## src/rtl/channel_test_sequencer.sv

```systemverilog
// channel_test_sequencer: steps the shared generator/analyzer through
// every channel (settle, generate, analysis window, grade) and builds a
// pass mask and fail count for the host.
// Ports:
//   CLK_100MHz, RESET_N (sync, active-low)
//   start, abort         host controls
//   test_cnt_1/0         P/N edge counts from the analyzer
//   ch_sel               mux channel select
//   enable_generate      generator enable
//   busy, done, aborted  run status
//   pass_mask, fail_count, last_skew  results
module channel_test_sequencer #(
  parameter int N_CH          = 16,
  parameter int CNT_W         = 12,
  parameter int SETTLE_CYCLES = 8,
  parameter int GEN_CYCLES    = 16,
  parameter int WIN_CYCLES    = 1004,
  parameter int MIN_EDGES     = 100,
  parameter int MAX_EDGES     = 4000,
  parameter int MAX_SKEW      = 2
) (
  input  logic             CLK_100MHz,
  input  logic             RESET_N,
  input  logic             start,
  input  logic             abort,
  input  logic [CNT_W-1:0] test_cnt_1,
  input  logic [CNT_W-1:0] test_cnt_0,
  output logic [3:0]       ch_sel,
  output logic             enable_generate,
  output logic             busy,
  output logic             done,
  output logic             aborted,
  output logic [N_CH-1:0]  pass_mask,
  output logic [4:0]       fail_count,
  output logic [CNT_W-1:0] last_skew
);

  typedef enum logic [2:0] {
    S_IDLE,
    S_SETTLE,
    S_GEN,
    S_ANALYZE,
    S_EVAL,
    S_DONE
  } state_t;

  localparam logic [15:0] SET_LD = 16'(SETTLE_CYCLES - 1);
  localparam logic [15:0] GEN_LD = 16'(GEN_CYCLES - 1);
  localparam logic [15:0] WIN_LD = 16'(WIN_CYCLES - 1);
  localparam logic [CNT_W-1:0] MIN_C  = CNT_W'(MIN_EDGES);
  localparam logic [CNT_W-1:0] MAX_C  = CNT_W'(MAX_EDGES);
  localparam logic [CNT_W-1:0] SKEW_C = CNT_W'(MAX_SKEW);
  localparam logic [3:0] LAST_CH = 4'(N_CH - 1);

  state_t           state_q, state_d;
  logic [15:0]      cnt_q, cnt_d;
  logic [3:0]       ch_q, ch_d;
  logic             en_q, en_d;
  logic             busy_q, busy_d;
  logic             done_q, done_d;
  logic             abt_q, abt_d;
  logic [N_CH-1:0]  mask_q, mask_d;
  logic [4:0]       fail_q, fail_d;
  logic [CNT_W-1:0] skew_q, skew_d;

  logic [CNT_W:0]   diff;
  logic [CNT_W-1:0] skew_w;
  logic             ok_w;

  // One extra bit keeps the sign, so |P-N| never wraps.
  always_comb begin
    diff   = {1'b0, test_cnt_1} - {1'b0, test_cnt_0};
    skew_w = diff[CNT_W] ? CNT_W'(-diff) : CNT_W'(diff);
    ok_w   = (test_cnt_1 >= MIN_C) && (test_cnt_1 <= MAX_C) &&
             (test_cnt_0 >= MIN_C) && (test_cnt_0 <= MAX_C) &&
             (skew_w <= SKEW_C);
  end

  always_comb begin
    state_d = state_q;
    cnt_d   = cnt_q;
    ch_d    = ch_q;
    mask_d  = mask_q;
    fail_d  = fail_q;
    skew_d  = skew_q;
    abt_d   = 1'b0;
    case (state_q)
      S_IDLE: begin
        if (start && !abort) begin
          state_d = S_SETTLE;
          cnt_d   = SET_LD;
          ch_d    = 4'd0;
          mask_d  = '0;
          fail_d  = 5'd0;
          skew_d  = '0;
        end
      end
      S_SETTLE: begin
        if (cnt_q == 16'd0) begin
          state_d = S_GEN;
          cnt_d   = GEN_LD;
        end else begin
          cnt_d = cnt_q - 16'd1;
        end
      end
      S_GEN: begin
        if (cnt_q == 16'd0) begin
          state_d = S_ANALYZE;
          cnt_d   = WIN_LD;
        end else begin
          cnt_d = cnt_q - 16'd1;
        end
      end
      S_ANALYZE: begin
        if (cnt_q == 16'd0) begin
          state_d = S_EVAL;
        end else begin
          cnt_d = cnt_q - 16'd1;
        end
      end
      S_EVAL: begin
        skew_d = skew_w;
        if (ok_w) begin
          mask_d = mask_q | (N_CH'(1) << ch_q);
        end else begin
          fail_d = fail_q + 5'd1;
        end
        if (ch_q == LAST_CH) begin
          state_d = S_DONE;
        end else begin
          state_d = S_SETTLE;
          cnt_d   = SET_LD;
          ch_d    = ch_q + 4'd1;
        end
      end
      S_DONE: state_d = S_IDLE;
      default: state_d = S_IDLE;
    endcase
    // Abort discards this cycle's grading; done already pulsed in DONE.
    if (abort && state_q != S_IDLE) begin
      state_d = S_IDLE;
      ch_d    = ch_q;
      mask_d  = mask_q;
      fail_d  = fail_q;
      skew_d  = skew_q;
      abt_d   = (state_q != S_DONE);
    end
    en_d   = (state_d == S_GEN);
    busy_d = (state_d != S_IDLE);
    done_d = (state_d == S_DONE);
  end

  always_ff @(posedge CLK_100MHz) begin
    if (!RESET_N) begin
      state_q <= S_IDLE;
      cnt_q   <= 16'd0;
      ch_q    <= 4'd0;
      en_q    <= 1'b0;
      busy_q  <= 1'b0;
      done_q  <= 1'b0;
      abt_q   <= 1'b0;
      mask_q  <= '0;
      fail_q  <= 5'd0;
      skew_q  <= '0;
    end else begin
      state_q <= state_d;
      cnt_q   <= cnt_d;
      ch_q    <= ch_d;
      en_q    <= en_d;
      busy_q  <= busy_d;
      done_q  <= done_d;
      abt_q   <= abt_d;
      mask_q  <= mask_d;
      fail_q  <= fail_d;
      skew_q  <= skew_d;
    end
  end

  assign ch_sel          = ch_q;
  assign enable_generate = en_q;
  assign busy            = busy_q;
  assign done            = done_q;
  assign aborted         = abt_q;
  assign pass_mask       = mask_q;
  assign fail_count      = fail_q;
  assign last_skew       = skew_q;

endmodule

```

## config.mk

```make
export PLATFORM = asap7
export DESIGN_NAME = channel_test_sequencer
export DESIGN_NICKNAME = d
export VERILOG_FILES = /design/src/rtl/channel_test_sequencer.sv
export SDC_FILE = /design/constraint.sdc
export NUM_CORES = 1
export LEC_CHECK = 0
export BUFFER_PORTS_ARGS = -buffer_cell BUFx2_ASAP7_75t_R
export CELL_PAD_IN_SITES_DETAIL_PLACEMENT = 1
export CELL_PAD_IN_SITES_GLOBAL_PLACEMENT = 1
export CORE_MARGIN = 1
export CORE_UTILIZATION = 46
export CORNER = TC
export DETAILED_ROUTE_END_ITERATION = 10
export HOLD_SLACK_MARGIN = 5.0
export PLACE_DENSITY_LB_ADDON = 0.1
export SYNTH_ARGS = -nofsm -noshare
export SYNTH_HDL_FRONTEND = slang
export SYNTH_SLANG_ARGS = --single-unit
```

## constraint.sdc

```tcl
# times in ps, capacitances in fF
create_clock -name CLK_100MHz -period 700 [get_ports CLK_100MHz]
set_input_delay 175 -clock CLK_100MHz [delete_from_list [all_inputs] [get_ports CLK_100MHz]]
set_output_delay 175 -clock CLK_100MHz [all_outputs]
set_load 2 [all_outputs]
```

==> flow_metrics.tcl, run 1 <==
set metrics [dict create \
    drtIter0Drc 64 \
    pin_count 69 \
    wire_per_inst_um 2.023 \
    path_delay_family "simple AND/OR/NAND/NOR gates" \
    cts_buffers 9 \
    cp.required_ps 747 \
    maxSlewViolCount 0 \
    drc 0 \
    whs_ps 66.82 \
    fp.dieW_um 13.79 \
    ctsRootBufferMaster "BUFx4" \
    grt_use_total 0.08747 \
    r2r-start "cnt_q[0]" \
    drive_above_1_share 0.4323 \
    status "finished, final reports clean" \
    portBuffers 68 \
    cts_hold_buf 0 \
    crit_slowest_cell "AND4x2" \
    swShare 0.3537 \
    reg2reg_slack_ps 180 \
    syn_area_per_cell_um2 0.1236 \
    dieArea_um2 190.0 \
    drt_wl_total_mm 1.339 \
    finalSetupTns_ps 0 \
    cp-end-kind "flop" \
    synth_area_leaders "DFFHQNx1, AND2x2, XNOR2x2, OA21x2, AO21x1" \
    crit_arrival_ps 622 \
    p_comb_frac 0.460 \
    p_leak_nw 63.13 \
    relSlewSlack 0.4728 \
    synth_cells 517 \
    die_y_um 13.79 \
    finalCriticalPeriod_ps 575.0 \
    min_to "pass_mask[10]" \
    filler_cell_count 990 \
    ys_ff_latch 60 \
    synth_top_area_frac 0.2738 \
    worstMarginPinSlew_ps 168.7 \
    globalplace.congestion 0.5355 \
    cts_resized 0 \
    hpwl_mm 1.063 \
    grt_pass1_vias 4584 \
    path_max_fanout 12 \
    start_util 0.4696 \
    area_growth_syn_to_layout_pct 11.55 \
    grt_pass1_wl_mm 2.213 \
    postCtsSetupBuffers 0 \
    synthArstFlopShare 0 \
    whs_path_depth 2 \
    clock_latency_ps 62 \
    crit_type "in2reg" \
    yosysMostFrequentCell "INVx1" \
    p_per_area_nw_per_um2 5770 \
    max_cap_violations 0 \
    cp.buffers_inverters 2 \
    grt-ovfl-total 0 \
    synth_cell_types 46 \
    hold_start "pass_mask[10]" \
    yosys.area.top_type "DFFHQNx1" \
    syn_area_um2 63.89 \
    std_cell_rows 43 \
    drt-pass1-iter-count 3 \
    vias 4709 \
    synth-seq-area-share 0.2738 \
    clock_power_share 0.228 \
    p_sw_uw 145.5 \
    syn_nets 546 \
    clock_skew_ps 4.273 \
    hold_viol 0 \
    worst-r2r-cell-count 11 \
    synth_flop_cell "DFFHQNx1" \
    avgViaCountPerCell 7.113 \
    setup_violations 0 \
    r2r-end "cnt_q[14]" \
    core_um2 136.0 \
    tritoncts "built" \
    path_cells "BUFx2 -> INVx2 -> NAND2x1 -> FAx1 -> MAJx2 -> AOI211x1 -> OA21x2 -> OR2x2 -> AO31x2 -> XNOR2x1 -> AND5x2 -> AND4x2 -> AND5x1 -> AO22x1" \
    cts_max_path_buffers 2 \
    grt_max_degree 48 \
    rsz0062_at_grt "no" \
    internal_power_uw 265.7 \
    critPathMaxStageDelay_ps 55 \
    max_freq_mhz 1739 \
    antenna_cells 0 \
    clock-sinks 60 \
    hp-class "reg2reg" \
    vdd_drop_max_v 0.001917 \
    clk_pin_slew_ps 21 \
    p_seq_frac 0.312 \
    ant_nets 0 \
    layout.nets 600 \
    synthTopCellsByCount "INVx1, DFFHQNx1, AND2x2" \
    fin_crit_sh 0.8214 \
    cts_htree_levels 3 \
    ys_warn_count 1 \
    start_kind "primary input" \
]
routing by layer:
metal  routed length, µm  track usage
M6                     0            0
M2                   555       0.1953
M7                     0            0
M5                    28      0.02162
M4                    65      0.02113
M3                   690       0.1844
power groups by stage:
stage	Sequential, mW	Clock [mW]	Combinational, mW
after floorplan	0.130	0	0.171
after global placement	0.132	0	0.187
after detailed placement	0.133	0	0.189
after CTS	0.128	0.0955	0.189
after global routing	0.129	0.0983	0.198
final	0.128	0.0939	0.189
state kept, by name, summed over array words and instances (netlist names):
| register | cells |
|---|---|
| aborted | 1 |
| busy | 1 |
| ch_sel | 4 |
| cnt_q | 16 |
| done | 1 |
| enable_generate | 1 |
| fail_count | 5 |
| last_skew | 12 |
| pass_mask | 16 |
| state_q | 3 |
final cells by class:
| type | instances | area, µm² | share of cell area |
|---|---|---|---|
| clock inverters | 1 | 0.07290 | 0.001023 |
| multi-input cells | 363 | 41.10 | 0.5767 |
| inverters | 69 | 3.062 | 0.04296 |
| well taps | 86 | 2.508 | 0.03519 |
| clock buffers | 15 | 2.070 | 0.02905 |
| repair buffers | 68 | 4.957 | 0.06956 |
| flip-flops and latches | 60 | 17.50 | 0.2455 |
worst max path at each step:
| stage | cells past startpoint | to | startpoint | slack, ps |
|---|---|---|---|---|
| after floorplan | 15 | pass_mask[13] | test_cnt_1[0] | 100 |
| after global placement | 14 | pass_mask[10] | test_cnt_1[0] | 65 |
| after detailed placement | 14 | pass_mask[10] | test_cnt_1[0] | 56 |
| after CTS | 14 | pass_mask[10] | test_cnt_1[0] | 126 |
| after global routing | 14 | pass_mask[8] | test_cnt_1[0] | 113 |
| final | 14 | pass_mask[10] | test_cnt_1[0] | 125 |
layout by cell type, fill, tap and decap left out, types with 10 or more instances in the layout:
| cell type | count |
|---|---|
| AND2x2 | 47 |
| AND3x1 | 19 |
| AND5x1 | 16 |
| AO21x1 | 34 |
| AOI21x1 | 10 |
| BUFx2 | 69 |
| DFFHQNx1 | 60 |
| INVx1 | 66 |
| NAND2x1 | 25 |
| NOR2x1 | 18 |
| OA211x2 | 18 |
| OA21x2 | 30 |
| OR3x1 | 17 |
| XNOR2x2 | 20 |
stage by stage:
stage | total power, mW | setup slack, ps | util | cell area, µm² | instances
CTS | 0.4134 | 125.7 | 0.5238 | 71.27 | 662
global route | 0.4250 | 112.5 | 0.5238 | 71.27 | 662
floorplan | 0.3006 | 99.95 | - | 63.89 | 517
detailed placement | 0.3211 | 56.11 | 0.5081 | 69.12 | 646
finish | 0.4112 | 125.0 | 0.5238 | 71.27 | 662
global placement | 0.3191 | 64.62 | 0.5081 | 69.12 | 646
kinds of logic after synthesis:
logic type                 share of synthesized area
DFF                                           0.2738
xor gates and xnor gates                     0.09744
AOI/OAI and AO/OA                             0.2716
buffers and inverters                        0.08284
adders and majority gates                    0.01141
and+or+nand+nor                               0.2629
tightest hold or removal path: stages (launching register included):
cell and delay [ps]:
DFFHQNx1 50, INVx1 10, AO22x1 22
Note: power is estimated with default switching activity, not from simulation.
==> inputs of run 2 (changes only) <==
--- a/config.mk
+++ b/config.mk
@@ -9,7 +9,7 @@
 export CELL_PAD_IN_SITES_DETAIL_PLACEMENT = 1
 export CELL_PAD_IN_SITES_GLOBAL_PLACEMENT = 1
 export CORE_MARGIN = 1
-export CORE_UTILIZATION = 46
+export CORE_UTILIZATION = 41
 export CORNER = TC
 export DETAILED_ROUTE_END_ITERATION = 10
 export HOLD_SLACK_MARGIN = 5.0
==> constraint.sdc (replaced) <==
# times in ps, capacitances in fF
create_clock -name CLK_100MHz -period 528 [get_ports CLK_100MHz]
set_input_delay 132 -clock CLK_100MHz [delete_from_list [all_inputs] [get_ports CLK_100MHz]]
set_output_delay 132 -clock CLK_100MHz [all_outputs]
set_load 2 [all_outputs]
==> flow_metrics.tcl, run 2 (synthesized netlist as in run 1, its figures left out) <==
set metrics [dict create \
    status "finished, final reports clean" \
    hp-class "reg2reg" \
    finalCriticalPeriod_ps 519.1 \
    fp.dieW_um 14.48 \
    p_comb_frac 0.481 \
    worstMarginPinSlew_ps 186.3 \
    relSlewSlack 0.4179 \
    wl_m3_um 708 \
    cts_max_path_buffers 2 \
    pin_count 69 \
    core_um2 150.9 \
    drt_wl_total_mm 1.402 \
    grt-ovfl-total 0 \
    grt_max_degree 48 \
    drc 0 \
    cts_htree_levels 3 \
    crit_type "in2reg" \
    ctsRootBufferMaster "BUFx4" \
    internal_power_uw 395.7 \
    grt_use_total 0.08273 \
    stdcell_area_um2 80.44 \
    clock_latency_ps 63 \
    globalplace.congestion 0.5439 \
    drt-pass1-iter-count 3 \
    vdd_drop_max_v 0.002879 \
    cp.required_ps 580 \
    clk_pin_slew_ps 22 \
    std_cell_rows 45 \
    wl_m2_um 593 \
    cts_buffers 9 \
    area_growth_syn_to_layout_pct 25.90 \
    cts_hold_buf 0 \
    dieArea_um2 209.8 \
    p_leak_nw 74.13 \
    power.total_uw 600.3 \
    vias 5045 \
    p_per_area_nw_per_um2 7463 \
    rsz0062_at_grt "no" \
    hold_viol 0 \
    hpwl_mm 1.127 \
    fin_crit_sh 0.9831 \
    path_max_fanout 6 \
    start_util 0.4234 \
    tritoncts "built" \
    ant_nets 0 \
    reg2reg_slack_ps 44 \
    whs_ps 66.25 \
    clock-sinks 60 \
    mostFrequentLayoutCell "BUFx3" \
    start_kind "primary input" \
    swShare 0.3407 \
    avgViaCountPerCell 6.799 \
    die_y_um 14.48 \
    layout_common_cells "BUFx3, BUFx2, INVx1" \
    p_seq_frac 0.280 \
    max_cap_violations 0 \
    placed_area_um2 77.58 \
    p_sw_uw 204.5 \
    final_util 0.5330 \
    crit_arrival_ps 571 \
    antenna_cells 0 \
    grt_pass1_vias 4923 \
    wl_m4_um 69 \
    drive_above_1_share 0.5153 \
    portBuffers 68 \
    grt_pass1_wl_mm 2.291 \
    clock_skew_ps 4.096 \
    wire_per_inst_um 1.889 \
    cp-end-kind "flop" \
    layout.nets 676 \
    setup_violations 0 \
    drtIter0Drc 98 \
    maxSlewViolCount 0 \
    max_freq_mhz 1926 \
    clock_power_share 0.239 \
    filler_cell_count 1096 \
]
[run 2: changes by cell type in the layout (fill, tap and decap cells not counted)]
cell,delta
INVx11,+1
BUFx2,-2
BUFx6f,+4
NAND2x2,+1
INVx1,-1
AND5x1,-9
INVx5,+1
NAND2x1,-1
BUFx3,+72
BUFx24,+1
AND5x2,+9
[run 2: metal layers]
| layer | vias up | share of wire | track usage |
|---|---|---|---|
| M2 | 2799 | 0.42 | 0.1831 |
| M5 | 0 | 0.022 | 0.02063 |
| M3 | 155 | 0.50 | 0.1719 |
| M6 | 0 | 0 | 0 |
| M1 | 2052 | - | - |
| M4 | 39 | 0.049 | 0.02452 |
| M7 | - | 0 | 0 |
[run 2: what timing repair did]
action	CTS	global route
resized for setup	0	5
setup buffers	1	1
pin swaps	2	6
setup endpoints to repair	11	11
gates cloned	0	1
[run 2: cell type report]
cell class                 count  area, µm²  area share
multi-input combinational    363      42.73      0.5313
sequential                    60      17.50      0.2175
timing repair buffer         144      11.88      0.1477
inverter                      69      3.208     0.03988
tap                           90      2.624     0.03263
clock buffer                  14      2.318     0.02882
clock inverter                 2     0.1750    0.002175
[run 2: final timing paths]
| check | to | from | cells after the start |
|---|---|---|---|
| setup / recovery | pass_mask[3] | test_cnt_1[0] | 16 |
| hold / removal | pass_mask[5] | pass_mask[5] | 2 |
| setup reg to reg | cnt_q[14] | cnt_q[2] | 11 |
| hold reg to reg | pass_mask[5] | pass_mask[5] | 2 |
[run 2: worst max-delay path, stage by stage]
cell and delay, ps:
BUFx4f 20, INVx11 8, NAND2x2 8, FAx1 31, BUFx3 27, XNOR2x2 36, NOR2x1 15, OA221x2 25
OA211x2 38, AND4x2 43, AO21x2 24, XNOR2x1 27, AND4x2 50, BUFx6f 24, AND5x2 40, AO21x2 18
[run 2: power by group through the flow]
stage / sequential [mW] / clock [mW] / combinational (mW)
final: 0.168 / 0.143 / 0.289
after global routing: 0.169 / 0.150 / 0.301
after CTS: 0.168 / 0.146 / 0.289
after detailed placement: 0.174 / 0 / 0.287
after global placement: 0.174 / 0 / 0.284
after floorplan: 0.172 / 0 / 0.227
[run 2: through the flow]
step | std cells | setup TNS (ps) | worst slack (ps)
floorplan | 517 | -334.1 | -25.21
global placement | 723 | -1361 | -75.61
detailed placement | 723 | -1489 | -82.11
CTS | 740 | 0 | 2.035
global route | 742 | 0 | 3.330
finish | 742 | 0 | 8.921
==> inputs of run 3 (changes only) <==
--- a/config.mk
+++ b/config.mk
@@ -14,6 +14,7 @@
 export DETAILED_ROUTE_END_ITERATION = 10
 export HOLD_SLACK_MARGIN = 5.0
 export PLACE_DENSITY_LB_ADDON = 0.1
+export REMOVE_ABC_BUFFERS = 1
 export SYNTH_ARGS = -nofsm -noshare
 export SYNTH_HDL_FRONTEND = slang
 export SYNTH_SLANG_ARGS = --single-unit
==> flow_metrics.tcl, run 3 (synthesized netlist as in run 1, its figures left out) <==
set metrics [dict create \
    status "finished, final reports clean" \
    drc 0 \
    reg2reg_slack_ps 47 \
    cpMostUsedCell "AND5x2" \
    cp.buffers_inverters 2 \
    rsz0062_at_grt "no" \
    drt_wl_total_mm 1.418 \
    final_util 0.5151 \
    cts_htree_levels 3 \
    maxSlewViolCount 0 \
    drt-pass1-iter-count 3 \
    wl_m3_um 753 \
    postLayoutSetupSlackWorst_ps 12.84 \
    wl_m2_um 554 \
    wire_per_inst_um 1.937 \
    portBuffers 68 \
    hp-class "reg2reg" \
    ant_nets 0 \
    max_cap_violations 0 \
    clock_skew_ps 4.524 \
    finalCriticalPeriod_ps 515.2 \
    max_freq_mhz 1941 \
    path_cells "BUFx3 -> INVx2 -> NAND2x2 -> FAx1 -> MAJx2 -> AOI211x1 -> OA211x2 -> AO221x1 -> XOR2x2 -> AND3x1 -> AND5x2 -> AND4x2 -> AND5x2 -> AO22x1" \
    cts_max_path_buffers 2 \
    p_leak_nw 70.99 \
    area_growth_syn_to_layout_pct 21.66 \
    cp-end-kind "flop" \
    drive_above_1_share 0.4953 \
    cts_buffers 9 \
    layout_common_cells "BUFx2, INVx1, BUFx3" \
    cp.required_ps 577 \
    grt-ovfl-total 0 \
    path_delay_family "simple AND/OR/NAND/NOR gates" \
    die_y_um 14.48 \
    fin_crit_sh 0.9757 \
    path_max_fanout 6 \
    drtIter0Drc 78 \
    clock-sinks 60 \
    fin_cells 732 \
    antenna_cells 0 \
    tritoncts "built" \
    layout.nets 666 \
    hold_viol 0 \
    vdd_drop_max_v 0.002125 \
    p_per_area_nw_per_um2 7383 \
    start_util 0.4234 \
    whs_ps 66.35 \
    grt_max_degree 48 \
    pin_count 69 \
    grt_pass1_vias 4898 \
    wl_m4_um 76 \
    dp.cells 714 \
    cts_hold_buf 0 \
    ctsRootBufferMaster "BUFx4" \
    grt_pass1_wl_mm 2.290 \
    critPathMaxStageDelay_ps 50 \
    dp_slack_ps -64.09 \
    hpwl_mm 1.117 \
    clock_latency_ps 62 \
    relSlewSlack 0.4210 \
    vias 4986 \
    worstMarginPinSlew_ps 185.3 \
    std_cell_rows 45 \
    setup_violations 0 \
    crit_type "in2reg" \
    dieArea_um2 209.8 \
    avgViaCountPerCell 6.811 \
    core_um2 150.9 \
    crit_slowest_cell "AND4x2" \
    fp.dieW_um 14.48 \
    start_kind "primary input" \
    mostFrequentLayoutCell "BUFx2" \
    grt_use_total 0.08263 \
    crit_arrival_ps 564 \
    globalplace.congestion 0.5218 \
    clk_pin_slew_ps 23 \
]
[run 3: final timing paths]
path	cells after the start	end	from
worst min-delay path	2	pass_mask[5]	pass_mask[5]
worst max-delay path	14	pass_mask[12]	test_cnt_1[0]
worst max register to register	11	cnt_q[14]	cnt_q[2]
worst min register to register	2	pass_mask[5]	pass_mask[5]
[run 3: final cells by class]
cell class | count | area, µm²
Inverter | 69 | 3.062
Multi-Input combinational cell | 364 | 41.63
Fill cell | 1106 | 73.18
Clock inverter | 3 | 0.2624
Timing Repair Buffer | 133 | 10.77
Clock buffer | 13 | 1.881
Tap cell | 90 | 2.624
Sequential cell | 60 | 17.50
[run 3: repair_timing]
item | CTS | global route
setup endpoints to repair | 0 | 13
setup buffers | 0 | 1
gates resized for setup | 0 | 5
[run 3: power breakdown]
group	internal, mW	switching (mW)	total (mW)
clock	0.0714	0.0541	0.125
sequential	0.156	0.0121	0.168
combinational	0.143	0.137	0.280
total	0.371	0.203	0.574
[run 3: worst reg2reg max path: cells and delay by family (launching register included)]
family	cells	stage delay, ps
flip-flops	1	68
XOR/XNOR	1	28
AND/OR/NAND/NOR	10	376
[run 3: per-layer routing]
layer	part of all wire	global-route usage
M7	0	0
M6	0	0
M5	0.024	0.02161
M4	0.054	0.01924
M3	0.53	0.1839
M2	0.39	0.1723
[run 3: stage by stage]
stage	setup TNS (ps)	power, mW	instance area (µm²)
after floorplan	-280.6	0.3903	61.66
after global placement	-991.5	0.4494	74.96
after detailed placement	-1146	0.4523	74.96
after CTS	0	0.5744	77.10
after global routing	0	0.5949	77.73
final	0	0.5739	77.73
